--- config.mk ---
export PLATFORM = asap7
export DESIGN_NAME = controlador_de_interrupcao
export DESIGN_NICKNAME = d
export VERILOG_FILES = /design/src/rtl/cpu_pkg.sv /design/src/rtl/detector_de_borda.sv /design/src/rtl/controlador_de_interrupcao.sv
export SDC_FILE = /design/constraint.sdc
export NUM_CORES = 1
export LEC_CHECK = 0
export BUFFER_PORTS_ARGS = -buffer_cell BUFx2_ASAP7_75t_R
export CAP_MARGIN = 20
export CORE_ASPECT_RATIO = 1.5
export CORE_MARGIN = 1.5
export CORE_UTILIZATION = 28
export CORNER = WC
export CTS_CLUSTER_DIAMETER = 25
export DETAILED_ROUTE_END_ITERATION = 7
export PLACE_DENSITY = 0.55
export SYNTH_ARGS = -nofsm -noshare
export SYNTH_HDL_FRONTEND = slang
export SYNTH_SLANG_ARGS = --single-unit
--- constraint.sdc ---
# times in ps, capacitances in fF
create_clock -name clk -period 910 [get_ports clk]
set_input_delay 45.5 -clock clk [delete_from_list [all_inputs] [get_ports clk]]
set_output_delay 45.5 -clock clk [all_outputs]
set_load 5 [all_outputs]
--- src/rtl/cpu_pkg.sv ---
// Shared definitions for the interrupt controller: FSM state encoding and
// default sizing for the request vector and the cause code.
package cpu_pkg;

    localparam int NUM_IRQ_DEF = 8;
    localparam int CAUSE_W_DEF = $clog2(NUM_IRQ_DEF);

    typedef enum logic [1:0] {
        ST_IDLE    = 2'd0,
        ST_ACK     = 2'd1,
        ST_SERVICE = 2'd2
    } state_t;

endpackage

--- src/rtl/detector_de_borda.sv ---
// Rising-edge detector with sticky pending bits for the whole request vector.
// A clear and a new edge on the same bit in the same cycle leaves it pending.
module detector_de_borda #(
    parameter int WIDTH = 8
) (
    input  logic             clk,
    input  logic             reset,
    input  logic [WIDTH-1:0] i_irq,
    input  logic [WIDTH-1:0] i_clear,
    output logic [WIDTH-1:0] o_pending
);

    logic [WIDTH-1:0] r_irq_q;
    logic [WIDTH-1:0] r_pending;
    logic [WIDTH-1:0] w_rise;

    assign w_rise = i_irq & ~r_irq_q;

    // Reset captures the live irq levels so lines already high are not seen as edges.
    always_ff @(posedge clk) begin
        if (reset) begin
            r_irq_q   <= i_irq;
            r_pending <= '0;
        end else begin
            r_irq_q   <= i_irq;
            r_pending <= (r_pending & ~i_clear) | w_rise;
        end
    end

    assign o_pending = r_pending;

endmodule

--- src/rtl/controlador_de_interrupcao.sv ---
// Non-nesting interrupt controller: edge-latched requests, lowest index wins.
// Define IRQ_MASK_EN to add a writable per-line mask register.
module controlador_de_interrupcao
    import cpu_pkg::*;
#(
    parameter int NUM_IRQ = NUM_IRQ_DEF,
    parameter int CAUSE_W = CAUSE_W_DEF
) (
    input  logic               clk,
    input  logic               reset,
    input  logic [NUM_IRQ-1:0] irq,
    input  logic               int_en,
    input  logic               reti,
    input  logic               mask_we,
    input  logic [NUM_IRQ-1:0] mask_data,
    output logic               inta,
    output logic [CAUSE_W-1:0] int_cause,
    output logic               in_service,
    output logic [NUM_IRQ-1:0] pending
);

    state_t             r_state;
    logic               r_inta;
    logic               r_in_service;
    logic [CAUSE_W-1:0] r_cause;

    logic [NUM_IRQ-1:0] w_pending;
    logic [NUM_IRQ-1:0] w_mask;
    logic [NUM_IRQ-1:0] w_req;
    logic [NUM_IRQ-1:0] w_clear;
    logic [NUM_IRQ-1:0] w_sel_onehot;
    logic [CAUSE_W-1:0] w_sel_idx;
    logic               w_sel_valid;

`ifdef IRQ_MASK_EN
    logic [NUM_IRQ-1:0] r_mask;

    always_ff @(posedge clk) begin
        if (reset) begin
            r_mask <= '1;
        end else if (mask_we) begin
            r_mask <= mask_data;
        end
    end

    assign w_mask = r_mask;
`else
    logic w_unused_mask;

    assign w_mask        = '1;
    assign w_unused_mask = ^{mask_we, mask_data};
`endif

    detector_de_borda #(
        .WIDTH (NUM_IRQ)
    ) u_detector (
        .clk       (clk),
        .reset     (reset),
        .i_irq     (irq),
        .i_clear   (w_clear),
        .o_pending (w_pending)
    );

    assign w_req = w_pending & w_mask;

    // Scan from the top down so the lowest enabled index is the last to win.
    always_comb begin
        w_sel_idx    = '0;
        w_sel_onehot = '0;
        w_sel_valid  = 1'b0;
        for (int i = NUM_IRQ - 1; i >= 0; i--) begin
            if (w_req[i]) begin
                w_sel_idx       = CAUSE_W'(i);
                w_sel_onehot    = '0;
                w_sel_onehot[i] = 1'b1;
                w_sel_valid     = 1'b1;
            end
        end
    end

    assign w_clear = (r_state == ST_ACK) ? w_sel_onehot : '0;

    // Once in ACK the acknowledge always completes, even if int_en drops.
    always_ff @(posedge clk) begin
        if (reset) begin
            r_state      <= ST_IDLE;
            r_inta       <= 1'b0;
            r_in_service <= 1'b0;
            r_cause      <= '0;
        end else begin
            case (r_state)
                ST_IDLE: begin
                    if (int_en && (|w_req)) begin
                        r_state      <= ST_ACK;
                        r_inta       <= 1'b1;
                        r_in_service <= 1'b1;
                    end
                end
                ST_ACK: begin
                    r_state <= ST_SERVICE;
                    r_inta  <= 1'b0;
                    if (w_sel_valid) begin
                        r_cause <= w_sel_idx;
                    end
                end
                ST_SERVICE: begin
                    if (reti) begin
                        r_state      <= ST_IDLE;
                        r_in_service <= 1'b0;
                    end
                end
                default: begin
                    r_state      <= ST_IDLE;
                    r_inta       <= 1'b0;
                    r_in_service <= 1'b0;
                end
            endcase
        end
    end

    assign inta       = r_inta;
    assign in_service = r_in_service;
    assign int_cause  = r_cause;
    assign pending    = w_pending;

endmodule

==> reports/metrics.yaml, run 1 <==
clock_tree:
  cts_tree: "built"
  ctsLongestPathBuffers: 2
  clk_pin_slew_worst_paths_ps: 61
  cts_buffers: 3
  cts_setup_buffers: 0
  clkLatencyLatePin_ps: 71
  cts_sinks: 23
  post_cts_resized: 0
  postCtsHoldBufs: 17
  cts_root_buf: "BUFx2"
  ctsHtreeMaxLevel: 1
critical_path:
  worstSetupStartpointType: "flop"
  crit_path_max_incr_delay_ps: 118
  critPathCaptureType: "flop"
  r2r_start: "u_detector.o_pending[2]"
  cp-startpoint: "u_detector.o_pending[2]"
  critical_path.slowest_cell: "DFFHQNx1"
  crit_type: "flop to flop"
  crit_arrival_ps: 375
  crit_path_cell_trace: "AND4x2, NAND2x2, AND5x2, OR2x2"
  cp_data_required_time_ps: 964
  cp_max_fo: 7
logic_synthesis:
  netlist-cell-type-count: 24
  ys_warn_count: 1
  synth-seq-cells: 23
  synthArstFlopShare_pct: 0
  syn-num-nets: 115
  syn_area_um2: 13.2
  ys_seq_area_share_pct: 51.0
  ys.flop_type: "DFFHQNx1"
  post_synth.cell_area_avg_um2: 0.140
  synth_cells: 94
sta:
  whs_ps: 8.22
  finalSetupViolCount: 0
  setup_tns_ps: 0
  setup_slack_ps: 589
  fin_skew_ps: 7.23
  post-route-min-period_ps: 321
  worstMarginPinSlew_ps: 104
  fmax_mhz: 3120
  hold_viol: 0
  period_share_pct: 35.3
  slew_viol_final: 0
  max-slew-margin-rel_pct: 67.6
  rsz0062_at_grt: "false"
grt:
  grt_overflow: 0
  grt_max_degree: 14
  globalRouteTotalUtil_pct: 3.14
  grt_first_pass_wirelength_um: 395
  grt_pass1_vias: 952
die:
  die_area_um2: 97.9
  die_x_um: 8.60
  fp.dieH_um: 11.4
  start_util_pct: 29.2
  design.core.area_um2: 45.1
  pin_count: 34
  rows: 30
power_and_ir_drop:
  vdd_drop_max_mv: 1.14
  cellPowerDensity_nw_per_um2: 2820
  p_int_w: 0.0000365
  p_clk_share_pct: 26.0
  p_sw_w: 0.0000142
  switching_share_pct: 27.8
  power_frac_comb_pct: 21.6
  power_w: 0.0000509
  pwr-share-seq_pct: 52.4
  p_leak_nw: 197
placed_design:
  place.gp.congestion: 0.480
  port_buffers: 24
  post-place-ws_ps: 593
  hpwlAfterDp_um: 189
detailed_routing:
  wl_per_cell_um: 1.20
  wirelength_um: 236
  vias: 914
  drt_pass1_iterations: 2
  drc: 0
  ant_nets: 0
  drtIter0Drc: 23
  vias_per_cell: 4.66
cells_and_area:
  diodes: 0
  nets: 158
  syn_to_final_growth_pct: 37.3
  drive_above_1_share_pct: 45.6
  layout_common_cells: "BUFx2, DFFHQNx1, INVx1"
  finish.utilization_pct: 40.1
  final_common_cell: "BUFx2"
hold_path:
  hold_class: "input pin to flop"
  hold_start: "int_en"
run:
  cap_violations: 0
status:
  status: "finished clean"
==> path summary, 6_finish.rpt <==
path | slack (ps) | depth (start not counted) | to
setup / recovery | 589 | 4 | inta
hold / removal | 8 | 2 | r_state[0]
setup reg to reg | 589 | 4 | inta
hold reg to reg | 87 | 2 | u_detector.o_pending[3]
==> flip-flops by register name, indices dropped and copies added (netlist names) <==
| name | count |
|---|---|
| r_state | 2 |
| inta | 1 |
| u_detector.r_irq_q | 8 |
| in_service | 1 |
| u_detector.o_pending | 8 |
| int_cause | 3 |
==> power groups by stage <==
stage / logic (W) / registers, W / clock network [W]
finish: 0.0000110 / 0.0000266 / 0.0000132
global route: 0.0000116 / 0.0000268 / 0.0000143
CTS: 0.0000112 / 0.0000267 / 0.0000137
detailed placement: 0.0000102 / 0.0000276 / 0
global placement: 0.0000101 / 0.0000275 / 0
floorplan: 0.00000797 / 0.0000272 / 0
==> routing by layer <==
metal  track usage [%]  up-vias  wire, µm
M6                   0        0         0
M5                1.72        0        14
M3                6.78       33       119
M4                1.10       18        11
M2                5.66      468        91
M7                   0        -         0
M1                   -      395         -
==> cell usage after synthesis, types with 2 or more instances <==
| cell type | number | area [µm²] |
|---|---|---|
| OA21x2 | 6 | 0.612 |
| AO21x1 | 6 | 0.525 |
| OA211x2 | 2 | 0.233 |
| BUFx2 | 2 | 0.146 |
| AND4x1 | 4 | 0.408 |
| NAND2x1 | 8 | 0.700 |
| INVx1 | 16 | 0.700 |
| NOR2x1 | 4 | 0.350 |
| AOI21x1 | 6 | 0.700 |
| DFFHQNx1 | 23 | 6.71 |
| AND2x2 | 4 | 0.350 |
==> area by class of cell <==
cell class	count	area, µm²
Fill cell	247	27.0
Sequential cell	23	6.71
Multi-Input combinational cell	52	5.48
Timing Repair Buffer	41	2.99
Tap cell	60	1.75
Inverter	16	0.700
Clock buffer	4	0.423
==> critical path: cells and delay by family, from the launching register on <==
family	cells	cell delay, ps
AND/OR/NAND/NOR	4	186
flip-flops	1	118
==> stage by stage <==
step,instance area (µm²),std cells
finish,18.1,196
global route,18.1,196
CTS,18.1,196
detailed placement,16.4,175
global placement,16.4,175
floorplan,13.2,94
==> logic make-up (layout without fill, tap and decap cells) <==
kind of cell	Yosys count	after routing	synth area share [%]
AO/OA/AOI/OAI	25	25	20.8
flip-flops	23	23	51.0
AND/OR/NAND/NOR	27	27	20.8
buffers and inverters	19	61	7.32
Note: power is estimated with default switching activity, not from simulation.
==> run 2: changes to the inputs <==
- clock period: 910 -> 300 ps (I/O delays scaled with it)
==> run 2 against run 1 <==
Net effect: clock power is 140% higher; utilization is 3.4 points higher; combinational power grew to 3.6 times the previous value; sequential cell count stayed put; wire length is 12% higher; worst hold slack worse by 3.2 ps; register-to-register slack worse by 580 ps; global-route usage is 0.30 points higher; sequential share of layout area is 2.9 points lower; cell area is 8.4% higher; setup slack worse by 580 ps.
==> reports/metrics.yaml, run 2 (synthesis results as in run 1) <==
status:
  status: "finished clean"
power_and_ir_drop:
  switching_share_pct: 29.2
  cellPowerDensity_nw_per_um2: 7680
  pwr-share-seq_pct: 52.7
  p_int_w: 0.000106
  power_frac_comb_pct: 26.5
  p_clk_share_pct: 20.8
  p_sw_w: 0.0000439
  p_leak_nw: 217
  vdd_drop_max_mv: 3.11
die:
  start_util_pct: 29.2
  die_area_um2: 97.9
  fp.dieH_um: 11.4
  pin_count: 34
  rows: 30
  die_x_um: 8.60
  design.core.area_um2: 45.1
critical_path:
  crit_type: "flop to flop"
  crit_arrival_ps: 347
  critPathCaptureType: "flop"
  worstSetupStartpointType: "flop"
  cp-startpoint: "r_state[0]"
  cp_data_required_time_ps: 358
  r2r_start: "r_state[0]"
  cp_max_fo: 6
grt:
  globalRouteTotalUtil_pct: 3.44
  use_m4_pct: 1.14
  busiest_layer: "M3"
  grt_overflow: 0
  grt_pass1_vias: 1051
  m3_usage_pct: 7.73
  grtUsagem2_pct: 5.92
  grt_first_pass_wirelength_um: 436
  grt_max_degree: 13
sta:
  worstMarginPinSlew_ps: 104
  hold_viol: 0
  rsz0062_at_grt: "false"
  finalSetupViolCount: 0
  setup_tns_ps: 0
  fin_skew_ps: 6.42
  fmax_mhz: 3450
  post-route-min-period_ps: 290
  period_share_pct: 96.5
  whs_ps: 5.00
  max-slew-margin-rel_pct: 67.6
  slew_viol_final: 0
clock_tree:
  cts_root_buf: "BUFx2"
  cts_buffers: 3
  clk_pin_slew_worst_paths_ps: 59
  ctsLongestPathBuffers: 2
  cts_tree: "built"
  clkLatencyLatePin_ps: 71
  cts_sinks: 23
  ctsHtreeMaxLevel: 1
cells_and_area:
  layout_common_cells: "BUFx2, DFFHQNx1, INVx1"
  nets: 180
  diodes: 0
  drive_above_1_share_pct: 53.8
  syn_to_final_growth_pct: 48.8
  final_common_cell: "BUFx2"
  final_cell_area_um2: 19.6
detailed_routing:
  wirelength_um: 265
  vias_per_cell: 4.62
  drt_pass1_iterations: 2
  ant_nets: 0
  wl_per_cell_um: 1.22
  vias: 1007
  drtIter0Drc: 13
  drc: 0
hold_path:
  hold_start: "int_en"
  hold_class: "input pin to flop"
placed_design:
  port_buffers: 24
  place.gp.congestion: 0.475
  hpwlAfterDp_um: 208
  dpl-instance-area_um2: 17.0
run:
  cap_violations: 0
## run 2: cell types whose count changed in the layout (fill, tap and decap cells not counted)
cell / before / now
BUFx2: 44 / 65
BUFx10: 1 / 0
AND4x2: 1 / 2
BUFx3: 0 / 2
AND4x1: 4 / 3
## run 2: worst max-delay path, cell delays in order (launching register included)
cell	delay [ps]
DFFHQNx1	94
INVx1	48
AND4x1	67
OA21x2	38
OA21x2	29
## run 2: final cells by class
type,instances,area (µm²)
clock buffers,4,0.292
fillers,251,25.5
inverters,16,0.700
multi-input cells,52,5.50
flip-flops and latches,23,6.71
well taps,60,1.75
repair buffers,63,4.62
## run 2: per-stage QoR
stage          setup WS (ps)  std cells  utilization, %  total power [W]
6_report                10.4        218            43.4         0.000150
4_1_cts                0.963        216            43.0         0.000151
3_5_place_dp            11.6        184            37.8         0.000116
2_1_floorplan          -1.35         94               -         0.000107
3_3_place_gp            14.1        184            37.8         0.000116
5_1_grt                0.592        218            43.4         0.000155
## run 2: final timing paths
kind / slack [ps] / endpoint / depth (start not counted)
min reg2reg: 88 / u_detector.o_pending[3] / 2
max: 10 / int_cause[1] / 4
max reg2reg: 10 / int_cause[1] / 4
min: 5 / r_state[0] / 3
## run 2: power by group through the flow
| stage | clock, W | combinational [W] | sequential [W] |
|---|---|---|---|
| 2_1_floorplan | 0 | 0.0000240 | 0.0000825 |
| 3_3_place_gp | 0 | 0.0000342 | 0.0000820 |
| 3_5_place_dp | 0 | 0.0000345 | 0.0000820 |
| 4_1_cts | 0.0000324 | 0.0000392 | 0.0000792 |
| 5_1_grt | 0.0000335 | 0.0000419 | 0.0000795 |
| 6_report | 0.0000312 | 0.0000398 | 0.0000791 |
## run 2: metal layers
metal | wire, µm | vias to the layer above | part of all wire, %
M7 | 0 | - | 0
M6 | 0 | 0 | 0
M5 | 16 | 0 | 6.0
M4 | 13 | 18 | 4.9
M3 | 140 | 32 | 53
M2 | 94 | 518 | 35
M1 | - | 439 | -
## run 2: repair_timing
item / in CTS / in global routing
setup endpoints to repair: 0 / 4
endpoints found under the hold margin: 19 / 0
setup buffers: 0 / 2
hold buffers: 28 / 0
resized for setup: 0 / 3
==> run 3: changes to the inputs <==
- PLACE_DENSITY: 0.55 -> 0.54
- SYNTH_HIERARCHICAL: not set -> 1
- SYNTH_MINIMUM_KEEP_SIZE: not set -> 0
==> run 3 against run 2 <==
Net effect: the flow now finishes with violations (negative setup slack); non-clock buffer count grew 9; register-to-register slack got worse by 45 ps; clock skew is 0.41 ps higher; wire length is 6.0% higher; final cell count up 12%; sequential cell count unchanged.
==> reports/metrics.yaml, run 3 <==
placed_design:
  port_buffers: 24
  post-place-cells: 209
  hpwlAfterDp_um: 224
  place.gp.congestion: 0.477
detailed_routing:
  drc: 0
  drtIter0Drc: 12
  ant_nets: 0
  vias: 1120
  wirelength_um: 281
  wl_per_cell_um: 1.15
  drt_pass1_iterations: 2
  vias_per_cell: 4.57
sta:
  rsz0062_at_grt: "true"
  fin_skew_ps: 6.83
  slew_viol_final: 0
  max-slew-margin-rel_pct: 61.9
  period_share_pct: 111
  post-route-min-period_ps: 334
  worstMarginPinSlew_ps: 122
  setup_slack_ps: -34.3
  finalSetupViolCount: 8
  hold_viol: 0
  whs_ps: 16.9
  setup_tns_ps: -218
  fmax_mhz: 2990
die:
  fp.dieH_um: 11.7
  pin_count: 34
  rows: 31
  design.core.area_um2: 48.4
  die_x_um: 8.82
  die_area_um2: 103
  start_util_pct: 29.4
critical_path:
  cp_data_required_time_ps: 351
  crit_arrival_ps: 385
  reg2regPathDepth: 5
  cp_max_fo: 4
  crit_type: "flop to flop"
  worstSetupStartpointType: "flop"
  critPathCaptureType: "flop"
logic_synthesis:
  ys.flop_type: "DFFHQNx1"
  synth_common_cells: "DFFHQNx1, INVx1, NAND2x1"
  ys_warn_count: 33
  syn-num-nets: 131
  netlist-cell-type-count: 21
  synth_cells: 110
  yosysMostFrequentCell: "DFFHQNx1"
  yosys-top-cells-area: "DFFHQNx1, AOI21x1, INVx1"
  syn_area_um2: 14.2
  synth-seq-cells: 23
  yosysTopAreaCell: "DFFHQNx1"
  ys_seq_area_share_pct: 47.1
  post_synth.cell_area_avg_um2: 0.129
  synthArstFlopShare_pct: 0
  netlist.area_leader.share_pct: 47.1
hold_path:
  hold_class: "input pin to flop"
  hold_depth: 4
clock_tree:
  ctsHtreeMaxLevel: 1
  cts_sinks: 23
  clk_pin_slew_worst_paths_ps: 60
  ctsLongestPathBuffers: 2
  clkLatencyLatePin_ps: 71
  cts_root_buf: "BUFx2"
  cts_tree: "built"
  cts_buffers: 3
cells_and_area:
  drive_above_1_share_pct: 55.2
  nets: 205
  layout_common_cells: "BUFx2, DFFHQNx1, INVx1"
  syn_to_final_growth_pct: 51.8
  final_common_cell: "BUFx2"
  fin_cells: 245
  finish.utilization_pct: 44.7
  diodes: 0
status:
  status: "finished, violations left"
  violations: "negative setup slack"
grt:
  grt_max_degree: 14
  grt_overflow: 0
  grt_first_pass_wirelength_um: 473
  globalRouteTotalUtil_pct: 3.53
  grt_pass1_vias: 1200
power_and_ir_drop:
  power_w: 0.000155
  vdd_drop_max_mv: 3.10
  p_leak_nw: 250
  cellPowerDensity_nw_per_um2: 7160
run:
  cap_violations: 0
==> run 3: area by class of cell <==
cell class | instances | area (µm²)
Fill cell | 268 | 26.8
Clock buffer | 4 | 0.292
Timing Repair Buffer | 72 | 5.32
Multi-Input combinational cell | 62 | 6.40
Sequential cell | 23 | 6.71
Inverter | 22 | 1.08
Tap cell | 62 | 1.81
==> run 3: layer usage <==
| metal | vias up | share of wire [%] | global-route usage [%] | wire length [µm] |
|---|---|---|---|---|
| M1 | 497 | - | - | - |
| M5 | 0 | 5.0 | 1.65 | 14 |
| M6 | 0 | 0 | 0 | 0 |
| M2 | 574 | 36 | 6.28 | 101 |
| M7 | - | 0 | 0 | 0 |
| M3 | 32 | 52 | 7.84 | 147 |
| M4 | 17 | 6.0 | 1.27 | 17 |
==> run 3: cell families (layout without fill, tap and decap cells) <==
group,Yosys count,in the layout,synth area share (%)
buffers and inverters,25,98,8.81
and+or+nand+nor,43,43,28.5
DFF,23,23,47.1
AOI/OAI and AO/OA,19,19,15.6
==> run 3: repair_timing <==
| action | CTS | global route |
|---|---|---|
| setup buffers | 1 | 3 |
| pin swaps | 6 | 3 |
| endpoints found under the hold margin | 20 | 1 |
| hold buffers | 28 | 1 |
| endpoints found under the setup margin | 10 | 13 |
| gates resized for setup | 3 | 6 |
==> run 3: report_power, final <==
part	leakage, nW	internal (W)	switching (W)
clock	3.77	0.0000106	0.0000209
combinational	180	0.0000219	0.0000222
sequential	66.6	0.0000759	0.00000284
==> run 3: critical path: stages (launching register included) <==
cell and delay [ps]:
DFFHQNx1 96, INVx2 16, OR4x1 72, OR3x2 70, NAND2x1 22, AO32x1 38
==> run 3: path summary, 6_finish.rpt <==
| kind | endpoint | startpoint | slack, ps |
|---|---|---|---|
| worst min-delay path | int_cause[1] | reset | 17 |
| worst max-delay path | int_cause[1] | u_detector/o_pending[1] | -34 |
| worst max register to register | int_cause[1] | u_detector/o_pending[1] | -34 |
| worst min register to register | u_detector/o_pending[0] | u_detector/r_irq_q[0] | 86 |
==> run 3: per-stage QoR <==
step,setup slack [ps],area (µm²)
CTS,-35.7,21.3
global placement,-29.7,18.8
detailed placement,-34.1,18.8
global route,-44.3,21.6
floorplan,-64.5,14.4
finish,-34.3,21.6
